$ cat src/rtl/imem_loader_if.sv
// rtl/imem_loader_if.sv - byte stream in and IMEM write port bundle for the image loader
interface imem_loader_if #(
    parameter int AW = 6
);
    logic [7:0]    in_data;
    logic          in_valid;
    logic          in_ready;
    logic          imem_we;
    logic [AW-1:0] imem_addr;
    logic [31:0]   imem_wdata;

    modport master (
        output in_data, in_valid,
        input  in_ready, imem_we, imem_addr, imem_wdata
    );

    modport slave (
        input  in_data, in_valid,
        output in_ready, imem_we, imem_addr, imem_wdata
    );
endinterface

$ cat src/rtl/imem_loader.sv
// rtl/imem_loader.sv - loads a length-prefixed, checksummed byte image into IMEM and releases the core
module imem_loader #(
    parameter int DEPTH = 64,
    parameter int AW    = 6
) (
    input  logic          clk,
    input  logic          reset,
    imem_loader_if.slave  bus,
    output logic          cpu_reset,
    output logic          done,
    output logic          error,
    output logic [AW:0]   words_loaded
);
    typedef enum logic [2:0] {
        S_LEN_HI, S_LEN_LO, S_DATA, S_CHECK, S_DONE, S_ERR
    } state_t;

    state_t      state, next_state;
    logic [7:0]  len_hi;
    logic [15:0] len;
    logic [1:0]  byte_cnt;
    logic [31:0] word_reg;
    logic [7:0]  csum;
    logic        accept;
    logic        last_word;
    logic [15:0] n_lo;
    logic [31:0] word_next;

    assign accept    = bus.in_valid && bus.in_ready;
    assign n_lo      = {len_hi, bus.in_data};
    assign word_next = {word_reg[23:0], bus.in_data};
    assign last_word = (16'(words_loaded) + 16'd1) == len;

    always_ff @(posedge clk) begin
        if (reset) state <= S_LEN_HI;
        else       state <= next_state;
    end

    always_comb begin
        next_state   = state;
        bus.in_ready = 1'b0;
        case (state)
            S_LEN_HI: begin
                bus.in_ready = 1'b1;
                if (accept) next_state = S_LEN_LO;
            end
            S_LEN_LO: begin
                bus.in_ready = 1'b1;
                if (accept) begin
                    if (n_lo == 16'd0 || n_lo > 16'(DEPTH)) next_state = S_ERR;
                    else                                     next_state = S_DATA;
                end
            end
            S_DATA: begin
                bus.in_ready = 1'b1;
                if (accept && byte_cnt == 2'd3 && last_word) next_state = S_CHECK;
            end
            S_CHECK: begin
                bus.in_ready = 1'b1;
                if (accept) next_state = (bus.in_data == csum) ? S_DONE : S_ERR;
            end
            S_DONE:  next_state = S_DONE;
            S_ERR:   next_state = S_ERR;
            default: next_state = S_LEN_HI;
        endcase
    end

    // Status flags follow next_state so they assert in the first cycle of the new state.
    always_ff @(posedge clk) begin
        if (reset) begin
            len_hi         <= '0;
            len            <= '0;
            byte_cnt       <= '0;
            word_reg       <= '0;
            csum           <= '0;
            bus.imem_we    <= 1'b0;
            bus.imem_addr  <= '0;
            bus.imem_wdata <= '0;
            words_loaded   <= '0;
            cpu_reset      <= 1'b1;
            done           <= 1'b0;
            error          <= 1'b0;
        end else begin
            bus.imem_we <= 1'b0;
            cpu_reset   <= (next_state != S_DONE);
            done        <= (next_state == S_DONE);
            error       <= (next_state == S_ERR);
            if (accept) begin
                case (state)
                    S_LEN_HI: len_hi <= bus.in_data;
                    S_LEN_LO: len    <= n_lo;
                    S_DATA: begin
                        word_reg <= word_next;
                        csum     <= csum + bus.in_data;
                        byte_cnt <= byte_cnt + 2'd1;
                        if (byte_cnt == 2'd3) begin
                            bus.imem_we    <= 1'b1;
                            bus.imem_addr  <= words_loaded[AW-1:0];
                            bus.imem_wdata <= word_next;
                            words_loaded   <= words_loaded + 1'b1;
                        end
                    end
                    default: ;
                endcase
            end
        end
    end
endmodule
$ cat src/flat_wrapper.sv
// flat-port wrapper written by rule: the top's interface ports become plain ports
module imem_loader_flat 
#(
    parameter int DEPTH = 64,
    parameter int AW    = 6
)
  (clk, reset, cpu_reset, done, error, words_loaded, bus_in_data, bus_in_valid, bus_in_ready, bus_imem_we, bus_imem_addr, bus_imem_wdata);
  imem_loader_if #(.AW(AW)) bus_i ();
  input  logic clk;
  input  logic reset;
  output logic cpu_reset;
  output logic done;
  output logic error;
  output logic [AW:0] words_loaded;
  input wire logic [$bits(bus_i.in_data)-1:0] bus_in_data;
  input wire logic [$bits(bus_i.in_valid)-1:0] bus_in_valid;
  output wire logic [$bits(bus_i.in_ready)-1:0] bus_in_ready;
  output wire logic [$bits(bus_i.imem_we)-1:0] bus_imem_we;
  output wire logic [$bits(bus_i.imem_addr)-1:0] bus_imem_addr;
  output wire logic [$bits(bus_i.imem_wdata)-1:0] bus_imem_wdata;
  assign bus_i.in_data = bus_in_data;
  assign bus_i.in_valid = bus_in_valid;
  assign bus_in_ready = bus_i.in_ready;
  assign bus_imem_we = bus_i.imem_we;
  assign bus_imem_addr = bus_i.imem_addr;
  assign bus_imem_wdata = bus_i.imem_wdata;
  imem_loader #(.DEPTH(DEPTH), .AW(AW)) u_core (.clk(clk), .reset(reset), .bus(bus_i), .cpu_reset(cpu_reset), .done(done), .error(error), .words_loaded(words_loaded));
endmodule
$ cat config.mk
export PLATFORM = asap7
export DESIGN_NAME = imem_loader_flat
export DESIGN_NICKNAME = d
export VERILOG_FILES = /design/src/rtl/imem_loader_if.sv /design/src/rtl/imem_loader.sv /design/src/flat_wrapper.sv
export SDC_FILE = /design/constraint.sdc
export NUM_CORES = 1
export LEC_CHECK = 0
export BUFFER_PORTS_ARGS = -buffer_cell BUFx2_ASAP7_75t_R
export CELL_PAD_IN_SITES_DETAIL_PLACEMENT = 0
export CELL_PAD_IN_SITES_GLOBAL_PLACEMENT = 2
export CORE_MARGIN = 1
export CORE_UTILIZATION = 43
export CORNER = TC
export CTS_BUF_LIST = BUFx8_ASAP7_75t_R
export CTS_CLUSTER_SIZE = 40
export DETAILED_ROUTE_END_ITERATION = 8
export HOLD_SLACK_MARGIN = 2.0
export PLACE_DENSITY = 0.95
export SETUP_SLACK_MARGIN = 20.0
export SYNTH_ARGS = -nofsm -noshare
export SYNTH_HDL_FRONTEND = slang
export SYNTH_SLANG_ARGS = --single-unit
$ cat constraint.sdc
# times in ps, capacitances in fF
create_clock -name clk -period 800 [get_ports clk]
set_input_delay 0 -clock clk [delete_from_list [all_inputs] [get_ports clk]]
set_output_delay 0 -clock clk [all_outputs]
set_load 3 [all_outputs]
* After elaboration in Yosys (flattened, before gate mapping)
Cells that the tools add are included.
Word-level totals: logic and storage cells 52, input bits 11, bits in registers 110
Operators by class: reductions and logical operators 12, magnitude comparators 1, bitwise operators 2, add/subtract/negate cells 4, multiplexer cells 9, eq/ne operators 11
Operators by type and width (count):
- $pmux 3 s6 | 1
- $eq 16x16->1 | 1
- $gt 16x7->1 const B | 1
- $logic_not 16->1 | 1
- $mux 3 | 5
- $eq 3x3->1 const B | 4
- $add 7x1->8 const B | 1
- $add 8x8->8 | 1
- $eq 8x8->1 | 1
- $add 7x1->7 const B | 1
- $eq 3x2->1 const B | 2
- $reduce_and 2->1 | 3
- $reduce_or 4->1 | 1
- $eq 3x1->1 const B | 1
- $logic_and 1x1->1 | 3
- $logic_not 3->1 | 1
- $mux 1 | 3
- $ne 3x3->1 const B | 1
- $reduce_and 3->1 | 1
- $reduce_or 3->1 | 1
- $add 2x1->2 const B | 1
- $eq 2x2->1 const B | 1
- $not 1->1 | 2
- $logic_or 1x1->1 | 1

* Depth between registers and ports, before layout
Gate-level depths: netlist (run 1).
depth after elaboration 9, mapped depth 12

* Least setup slack after synthesis (run 1)
No wires, ideal clock.
kind flip-flop to flip-flop, start point register u_core.csum[0], end point register u_core.csum[6], stages on the path, launching flop included 13, path buffers 0, required time 779.7 ps, path slack 444.4 ps, setup time 20.3 ps, arrival time 335.3 ps, period minus slack after synthesis 355.6 ps, path through DFFHQNx1 > INVx1 > AND2x2 > FAx1 > INVx1 > FAx1 > INVx1 > FAx1 > MAJx2 > MAJx2 > XNOR2x2 > NAND3x1 > AND3x1
On the way: cells in the longest elaborated chain, start to end 1
Ends and longest elaborated chain:
- start: declaration | RTL line imem_loader.sv:23 | logic [7:0] csum;
- start signal: assignment | RTL line imem_loader.sv:94 | csum <= csum + bus.in_data;
- $add 8x8->8 | RTL line imem_loader.sv:94
Every way passes these cells. A chain may end at the register's enable or synchronous reset.

* Final worst setup path (run 1)
start point register u_core.state[1], end point register u_core.bus.imem_wdata[9] (netlist name)
On the way: cells in the longest elaborated chain, start to end 5, elaborated cells on any way between the ends 8, classes of those cells 3 x eq/ne; 1 x mux; 4 x reduce/logical
Ends and longest elaborated chain:
- start: declaration | RTL line imem_loader.sv:18 | state_t state, next_state;
- start signal: assignment | RTL line imem_loader.sv:36 | else state <= next_state;
- $eq 3x2->1, or another cell as far along | RTL line imem_loader.sv:42 | case (state)
- $reduce_or 4->1 (no source line)
- $mux 1 | RTL line imem_loader.sv:42
- $logic_and 1x1->1 | RTL line imem_loader.sv:29 | assign accept = bus.in_valid && bus.in_ready;
- $reduce_and 3->1 (no source line) (*)
Mark *: on every way between the ends. The rest lies on a longest branch, timed or not.

==> metrics.yaml, run 1 <==
pwr:
  irDropWorstVdd_mv: 1.343
  leakage_nw: 77.06
  power.density_nw_per_um2: 3727
floorplan:
  ios: 61
  initial_core_util: 0.4420
  rows: 47
  die_h_um: 14.97
  fp.dieW_um: 14.97
  dieArea_sq_um: 224.2
  core-area_sq_um: 163.8
layout:
  fin_nets: 604
  fin_util: 0.4883
  multi_input_area_sq_um: 33.53
  seqCellArea_sq_um: 32.08
  final_area_sq_um: 79.97
  area_growth_pct: 10.47
  largest_register_ffs: 32
  num_antenna_cells: 0
  fill_cells: 842
  drive_gt1_frac: 0.4040
critical_path:
  r2r_start: "u_core.state[1]"
  crit_path_start_kind: "register"
  endpoint: "u_core.bus.imem_wdata[9]"
  critPathRequiredTime_ps: 844
  rrSetupSlack_ps: 367
  startpoint: "u_core.state[1]"
  cp_max_fo: 54
  rr_endpoint: "u_core.bus.imem_wdata[9]"
  critPathKind: "reg -> reg"
  arrival_ps: 477
  cp-end-kind: "register"
  reg2reg_depth: 6
clocking:
  cts_hold_buf: 13
  ctsResizeCount: 0
  cts_setup_buffers: 0
  clock_latency_ps: 56
  path_clk_slew_ps: 20
  clock_path_buffers: 2
  cts_buffers: 9
  cts.sinks: 110
  cts_root_buffer: "BUFx8"
  cts_max_level: 3
  cts_tree: "built"
placed_design:
  post_dp_cell_area_sq_um: 76.68
  hpwl_um: 871.6
  portBuffers: 60
  gp_congestion: 0.5284
timing:
  min_period_ps: 433.3
  tns_ps: 0
  finalCritPeriodShare: 0.5416
  fmax_mhz: 2308
  skew_ps: 3.736
  finalHoldViolCount: 0
  max_slew_margin: 0.2561
  maxSlewViolCount: 0
  hold_slack_ps: 5.373
  rsz0062_at_grt: "no"
  setup_viol: 0
  worst_pin_slew_ps: 238.0
detailed_routing:
  drt-wirelength-per-cell_um: 1.828
  drt_pass1_iterations: 4
  avgViaCountPerCell: 6.647
  antenna_left: 0
  drc: 0
  wl_mm: 1.258
  vias: 4573
  drt_iter0_drc: 127
flow_run:
  cap_violations: 0
yosys:
  ys_seq_area_frac: 0.4431
  synth-seq-cells: 110
  synth.avg_cell_area_sq_um: 0.1336
  synth_area_sq_um: 72.39
  ys_top_cells_by_area: "DFFHQNx1 44%, OA211x2 14%, NAND2x1 11%, INVx1 5.1%, XNOR2x2 3.1%"
  yosys.area.top_type: "DFFHQNx1"
  synth_warnings: 1
  yosysUniqueCellTypes: 35
  netlist_instances: 542
  synthesis.nets: 556
  synth_top_area_share: 0.4431
grt:
  grt_pass1_vias: 4190
  track_usage: 0.06932
  grt_max_degree: 102
  grt_pass1_wl_mm: 2.022
  grt_overflow: 0
status:
  outcome: "complete, no violations"
hold_path:
  hp-class: "in -> reg"
  min_from: "bus_in_data[0]"
[synthesized netlist by cell type]
master,number
AND3x2,1
AO22x1,1
OA211x2,88
BUFx6f,1
OR3x1,8
NOR2x1,7
OA21x2,3
BUFx3,7
XOR2x2,13
OAI21x1,6
BUFx4f,2
AOI221x1,1
AO221x1,1
BUFx2,29
AO21x1,4
DFFHQNx1,110
INVx1,84
AOI21x1,2
FAx1,3
MAJx2,5
NOR3x1,1
OR4x1,5
XNOR2x1,1
AND3x1,15
NAND2x2,1
AND4x1,8
OR2x4,2
XNOR2x2,14
NAND3x1,1
AOI211x1,2
NAND2x1,89
AND5x1,1
OR2x2,11
AND2x2,10
OR5x1,5
[metrics by stage]
step / worst slack [ps] / std cells / total power [mW]
global placement: 386.8 / 660 / 0.2029
CTS: 378.1 / 688 / 0.2994
floorplan: 444.4 / 542 / 0.1995
detailed placement: 377.7 / 660 / 0.2031
finish: 366.7 / 688 / 0.2981
global route: 351.3 / 688 / 0.3055
[power by group]
group / switching [mW] / internal [mW]
combinational: 0.0137 / 0.0128
sequential: 0.00336 / 0.168
clock: 0.0576 / 0.0427
total: 0.0747 / 0.223
[worst max-delay path: stages, from the launching register on]
cell      delay (ps)
DFFHQNx1          76
INVx1             38
NAND2x2           82
NOR3x1            66
BUFx3             68
NAND2x1           30
OA211x2           32
[layer usage]
metal / part of all wire / wire length, um / global-route usage
M6: 0 / 0 / 0
M7: 0 / 0 / 0
M2: 0.42 / 530 / 0.1595
M5: 0.033 / 42 / 0.02690
M3: 0.48 / 606 / 0.1344
M4: 0.061 / 77 / 0.01800
[worst min path at each step]
| stage | slack, ps | cells past startpoint | endpoint |
|---|---|---|---|
| final | 5 | 3 | u_core.len_hi[0] |
| after global routing | 3 | 3 | u_core.len_hi[0] |
| after CTS | 3 | 3 | u_core.len_hi[0] |
| after detailed placement | 34 | 2 | u_core.state[0] |
| after global placement | 33 | 2 | u_core.state[0] |
| after floorplan | 19 | 1 | u_core.len[0] |
[cell type report]
class,count,share of cell area
clock buffer,9,0.01969
multi-input combinational,309,0.4193
timing repair buffer,76,0.06983
clock inverter,6,0.009663
inverter,84,0.04613
sequential,110,0.4011
tap,94,0.03428
[cells by family after synthesis]
kind of cell               Yosys count  share of synthesized area
xor gates and xnor gates            28                    0.06224
adders and majority gates            8                    0.01752
and+or+nand+nor                    165                     0.2083
DFF                                110                     0.4431
buffers and inverters              123                    0.09366
AOI/OAI and AO/OA                  108                     0.1752
[cell usage in the layout (no fill, tap or decap), types with 4 or more instances in the layout]
master    Yosys  layout
XOR2x2       13      13
OR2x2        11      11
INVx1        84      83
XNOR2x2      14      14
AO21x1        4       4
BUFx2        29      73
OAI21x1       6       6
MAJx2         5       5
OR4x1         5       5
DFFHQNx1    110     110
OA211x2      88      88
OR5x1         5       5
AND4x1        8       8
NOR2x1        7       7
NAND2x1      89      89
OR3x1         8       8
BUFx8         0       9
AND2x2       10      10
AND3x1       15      15
Note: power is estimated with default switching activity, not from simulation.
==> run 2, diff against run 1 <==
ABC_AREA = 1   (was not set)
CORE_UTILIZATION = 37   (was 43)
PLACE_DENSITY = 0.91   (was 0.95)
clock period = 350 ps   (was 800 ps; I/O delays follow)
==> run 2 against run 1 <==
Sequential power rose by 130%. Setup slack got worse by 330 ps. Register-to-register slack got worse by 330 ps. Clock power rose by 130%. Critical path depth rose by 4. Critical path type unchanged. Largest power group unchanged.
==> metrics.yaml, run 2 <==
layout:
  fill_cells: 965
  layout_common_cells: "110 x DFFHQNx1, 101 x INVx1, 80 x BUFx2"
  drive_gt1_frac: 0.4199
  num_antenna_cells: 0
  fin_nets: 621
  largest_register_ffs: 32
  area_growth_pct: 12.24
  fin_util: 0.4280
  final_common_cell: "DFFHQNx1"
floorplan:
  rows: 51
  ios: 61
  dieArea_sq_um: 259.7
  initial_core_util: 0.3813
  die_h_um: 16.12
  fp.dieW_um: 16.12
  core-area_sq_um: 193.3
critical_path:
  rrSetupSlack_ps: 36
  arrival_ps: 358
  reg2reg_depth: 10
  rr_endpoint: "u_core.csum[6]"
  crit_path_start_kind: "register"
  endpoint: "u_core.csum[6]"
  critPathRequiredTime_ps: 394
  startpoint: "u_core.csum[1]"
  cp_max_fo: 3
  critPathKind: "reg -> reg"
  cp-end-kind: "register"
  r2r_start: "u_core.csum[1]"
hold_path:
  hp-class: "in -> reg"
detailed_routing:
  wl_m4_um: 76
  drc: 0
  drt_iter0_drc: 72
  antenna_left: 0
  vias: 4560
  wl_m2_um: 573
  wl_mm: 1.306
  drt_pass1_iterations: 3
  avgViaCountPerCell: 6.387
  drt-wirelength-per-cell_um: 1.829
  dr_wl_m3_um: 613
timing:
  finalHoldViolCount: 0
  tns_ps: 0
  rsz0062_at_grt: "no"
  maxSlewViolCount: 0
  worst_pin_slew_ps: 110.8
  max_slew_margin: 0.6537
  setup_viol: 0
  skew_ps: 3.676
  finalCritPeriodShare: 0.8961
  fmax_mhz: 3189
  min_period_ps: 313.6
pwr:
  leakage_nw: 76.11
  irDropWorstVdd_mv: 2.175
  power.density_nw_per_um2: 8406
clocking:
  cts_setup_buffers: 0
  path_clk_slew_ps: 20
  clock_path_buffers: 2
  cts_buffers: 9
  cts_root_buffer: "BUFx8"
  clock_latency_ps: 56
  cts_max_level: 3
  cts.sinks: 110
  cts_tree: "built"
placed_design:
  hpwl_um: 926.8
  gp_congestion: 0.5457
  portBuffers: 60
yosys:
  synth_warnings: 1
  async_flop_share: 0
  synth_flop_cell: "DFFHQNx1"
  synth.avg_cell_area_sq_um: 0.1370
  yosys.area.top_type: "DFFHQNx1"
  netlist_instances: 538
  yosys.cell_count.top_type: "DFFHQNx1"
  synth-seq-cells: 110
  synth_area_sq_um: 73.72
  yosysUniqueCellTypes: 34
  ys_seq_area_frac: 0.4351
  synthesis.nets: 552
  ys_top_cells_by_area: "DFFHQNx1 44%, OA21x2 9.1%, AO22x2 7.7%, INVx1 6.0%, AOI21x1 5.1%"
  synthTopCellsByCount: "110 x DFFHQNx1, 101 x INVx1, 66 x OA21x2"
  synth_top_area_share: 0.4351
flow_run:
  cap_violations: 0
grt:
  grt_pass1_vias: 4265
  grt_max_degree: 39
  grt_overflow: 0
  grt_pass1_wl_mm: 2.134
  track_usage: 0.06307
status:
  outcome: "complete, no violations"
run 2: layout make-up:
| class | count | area (sq um) | share of cell area |
|---|---|---|---|
| clock buffers | 10 | 1.750 | 0.02115 |
| clock inverters | 6 | 0.4374 | 0.005286 |
| inverters | 106 | 4.739 | 0.05727 |
| multi-input cells | 293 | 34.26 | 0.4141 |
| flip-flops and latches | 110 | 32.08 | 0.3877 |
| well taps | 102 | 2.974 | 0.03595 |
| repair buffers | 87 | 6.503 | 0.07859 |
run 2: per-layer routing:
layer  track usage  part of all wire  vias up
M1               -                 -     1880
M2          0.1489              0.44     2477
M3          0.1206              0.47      161
M4         0.01485             0.058       42
M5         0.02381             0.033        0
M6               0                 0        0
M7               0                 0        -
run 2: power breakdown:
part / switching (mW) / total [mW] / internal (mW)
registers: 0.00815 / 0.392 / 0.384
logic: 0.0402 / 0.0740 / 0.0338
clock network: 0.125 / 0.229 / 0.104
run 2: logic make-up after synthesis:
kind of cell | after synthesis | share of synthesized area
buffers and inverters | 135 | 0.1001
AOI/OAI and AO/OA | 185 | 0.2868
adders and majority gates | 3 | 0.008307
DFF | 110 | 0.4351
xor gates and xnor gates | 17 | 0.03699
and+or+nand+nor | 88 | 0.1327
run 2: how the worst min path moves through the flow:
stage / startpoint / end / slack, ps / depth (start not counted)
after floorplan: bus_in_data[0] / u_core.bus.imem_wdata[0] / 9 / 1
after global routing: bus_in_data[7] / u_core.len_hi[7] / 3 / 3
after global placement: bus_in_valid / u_core.state[1] / 38 / 3
final: bus_in_data[7] / u_core.len_hi[7] / 4 / 3
after detailed placement: bus_in_valid / u_core.state[1] / 37 / 3
after CTS: bus_in_data[6] / u_core.len[6] / 3 / 3
run 2: timing repair:
action | 4_1_cts | 5_1_grt
hold buffers | 20 | 0
endpoints found under the hold margin | 36 | 0
gates resized for setup | 0 | 0
run 2: worst max-delay path, cell delays in order, from the launching register on:
cell and delay (ps):
DFFHQNx1 55, INVx1 27, FAx1 26, INVx1 18, FAx1 19, INVx1 20, FAx1 27, OR2x2 29
AO22x1 27, XOR2x2 33, OA21x2 20
run 2: per-stage QoR:
step | worst slack (ps) | cell area, sq um | power [mW] | cells | hold WS, ps
floorplan | 49.57 | 73.72 | 0.4668 | 538 | 8.646
global placement | 38.53 | 79.10 | 0.4768 | 678 | 37.58
detailed placement | 33.92 | 79.10 | 0.4775 | 678 | 36.99
CTS | 35.28 | 82.74 | 0.6996 | 714 | 3.113
global route | 24.44 | 82.74 | 0.7137 | 714 | 2.778
finish | 36.38 | 82.74 | 0.6955 | 714 | 3.775
==> run 3, diff against run 2 <==
PLACE_DENSITY = 0.87   (was 0.91)
==> run 3 against run 2 <==
Highest routed layer unchanged. Wire length increased by 2.6%. Non-clock buffer count increased by 4. Clock skew increased by 0.62 ps. Die area unchanged. Largest cell class unchanged. Combinational power increased by 0.8%. Setup slack improved by 4.7 ps. Via count increased by 2.2%. Global-route usage increased by 0.19 points. Register-to-register slack improved by 5 ps. Worst hold slack got worse by 0.29 ps. Design area increased by 0.78%.
==> metrics.yaml, run 3 (synthesized netlist as in run 2, its figures left out) <==
status:
  outcome: "complete, no violations"
placed_design:
  gp_congestion: 0.5226
  place_inst: 682
  post-place-ws_ps: 35.48
  hpwl_um: 968.2
  portBuffers: 60
detailed_routing:
  drt_iter0_drc: 72
  drc: 0
  antenna_left: 0
  avgViaCountPerCell: 6.490
  wl_mm: 1.340
  vias: 4660
  drt_pass1_iterations: 3
  drt-wirelength-per-cell_um: 1.866
critical_path:
  rrSetupSlack_ps: 41
  cp_max_fo: 3
  critPathRequiredTime_ps: 398
  critPathTopFamily: "adder cells"
  critPathKind: "reg -> reg"
  cp-end-kind: "register"
  crit_path_cell_trace: "INVx1 -> FAx1 -> INVx1 -> FAx1 -> INVx1 -> FAx1 -> OR2x2 -> AO22x1 -> XOR2x2 -> OA21x2"
  crit_buf_inv: 3
  max_stage_delay_ps: 55
  arrival_ps: 357
  cp_slowest_cell: "DFFHQNx1"
  crit_path_start_kind: "register"
floorplan:
  rows: 51
  core-area_sq_um: 193.3
  fp.dieW_um: 16.12
  ios: 61
  initial_core_util: 0.3813
  die_h_um: 16.12
  dieArea_sq_um: 259.7
hold_path:
  hp-class: "in -> reg"
grt:
  grt_max_degree: 39
  grt_overflow: 0
  grt_pass1_vias: 4421
  grt_pass1_wl_mm: 2.184
  track_usage: 0.06501
layout:
  largest_register_ffs: 32
  seqCellArea_sq_um: 32.08
  final_common_cell: "DFFHQNx1"
  num_antenna_cells: 0
  fin_util: 0.4313
  area_growth_pct: 13.11
  layout_common_cells: "110 x DFFHQNx1, 101 x INVx1, 80 x BUFx2"
  final_cells: 718
  fill_cells: 946
  fin_nets: 625
  multi_input_area_sq_um: 34.26
  drive_gt1_frac: 0.4237
clocking:
  cts_tree: "built"
  cts_max_level: 3
  clock_latency_ps: 58
  cts_root_buffer: "BUFx8"
  path_clk_slew_ps: 22
  ctsResizeCount: 0
  cts_buffers: 9
  clock_path_buffers: 2
  cts.sinks: 110
timing:
  rsz0062_at_grt: "no"
  worst_pin_slew_ps: 122.4
  fmax_mhz: 3237
  skew_ps: 4.301
  min_period_ps: 309.0
  layout_setup_ws_ps: 41.04
  tns_ps: 0
  maxSlewViolCount: 0
  setup_viol: 0
  max_slew_margin: 0.6175
  finalHoldViolCount: 0
  finalCritPeriodShare: 0.8827
pwr:
  power.density_nw_per_um2: 8523
  irDropWorstVdd_mv: 2.416
  finalPower_mw: 0.7107
  leakage_nw: 77.01
flow_run:
  cap_violations: 0
## run 3: cell types whose count changed in the layout (fill, tap and decap cells not counted)
cell,change
INVx3,-2
INVx6,+2
BUFx8,-1
INVx8,+1
BUFx3,+5
CKINVDCx8,+1
INVx2,-2
BUFx6f,-1
INVx4,+1
## run 3: worst min-delay path: stages
cell and delay [ps]:
BUFx2 15, BUFx2 25, FAx1 23, AOI21x1 12
## run 3: report_power, final
group / total, mW / switching, mW / internal, mW
Combinational: 0.0746 / 0.0403 / 0.0342
Clock: 0.245 / 0.142 / 0.102
Sequential: 0.392 / 0.00813 / 0.383
Total: 0.711 / 0.191 / 0.520
## run 3: layer usage
| metal | routed length [um] | GRT usage |
|---|---|---|
| M3 | 637 | 0.1262 |
| M7 | 0 | 0 |
| M5 | 43 | 0.02008 |
| M4 | 75 | 0.02070 |
| M2 | 584 | 0.1503 |
| M6 | 0 | 0 |
## run 3: what timing repair did
action / 4_1_cts / 5_1_grt
endpoints found under the hold margin: 36 / 1
setup buffers: 0 / 0
hold buffers: 19 / 1
## run 3: path summary, 6_finish.rpt
| kind | start | to | depth (start not counted) |
|---|---|---|---|
| worst max-delay path | u_core.csum[1] | u_core.csum[6] | 10 |
| worst min-delay path | bus_in_data[1] | u_core.csum[1] | 4 |
| worst max register to register | u_core.csum[1] | u_core.csum[6] | 10 |
| worst min register to register | u_core.len[8] | u_core.len[8] | 1 |
## run 3: per-stage QoR
| step | area, sq um | hold WS, ps |
|---|---|---|
| finish | 83.38 | 3.484 |
| global route | 83.38 | 5.433 |
| CTS | 83.31 | 2.274 |
| detailed placement | 79.39 | 37.16 |
| global placement | 79.39 | 38.10 |
| floorplan | 73.72 | 8.646 |
## run 3: final cells by class
cell class / count / share of cell area
inverters: 106 / 0.05683
flip-flops and latches: 110 / 0.3847
well taps: 102 / 0.03567
multi-input cells: 293 / 0.4109
clock inverters: 7 / 0.01154
repair buffers: 91 / 0.08148
clock buffers: 9 / 0.01888
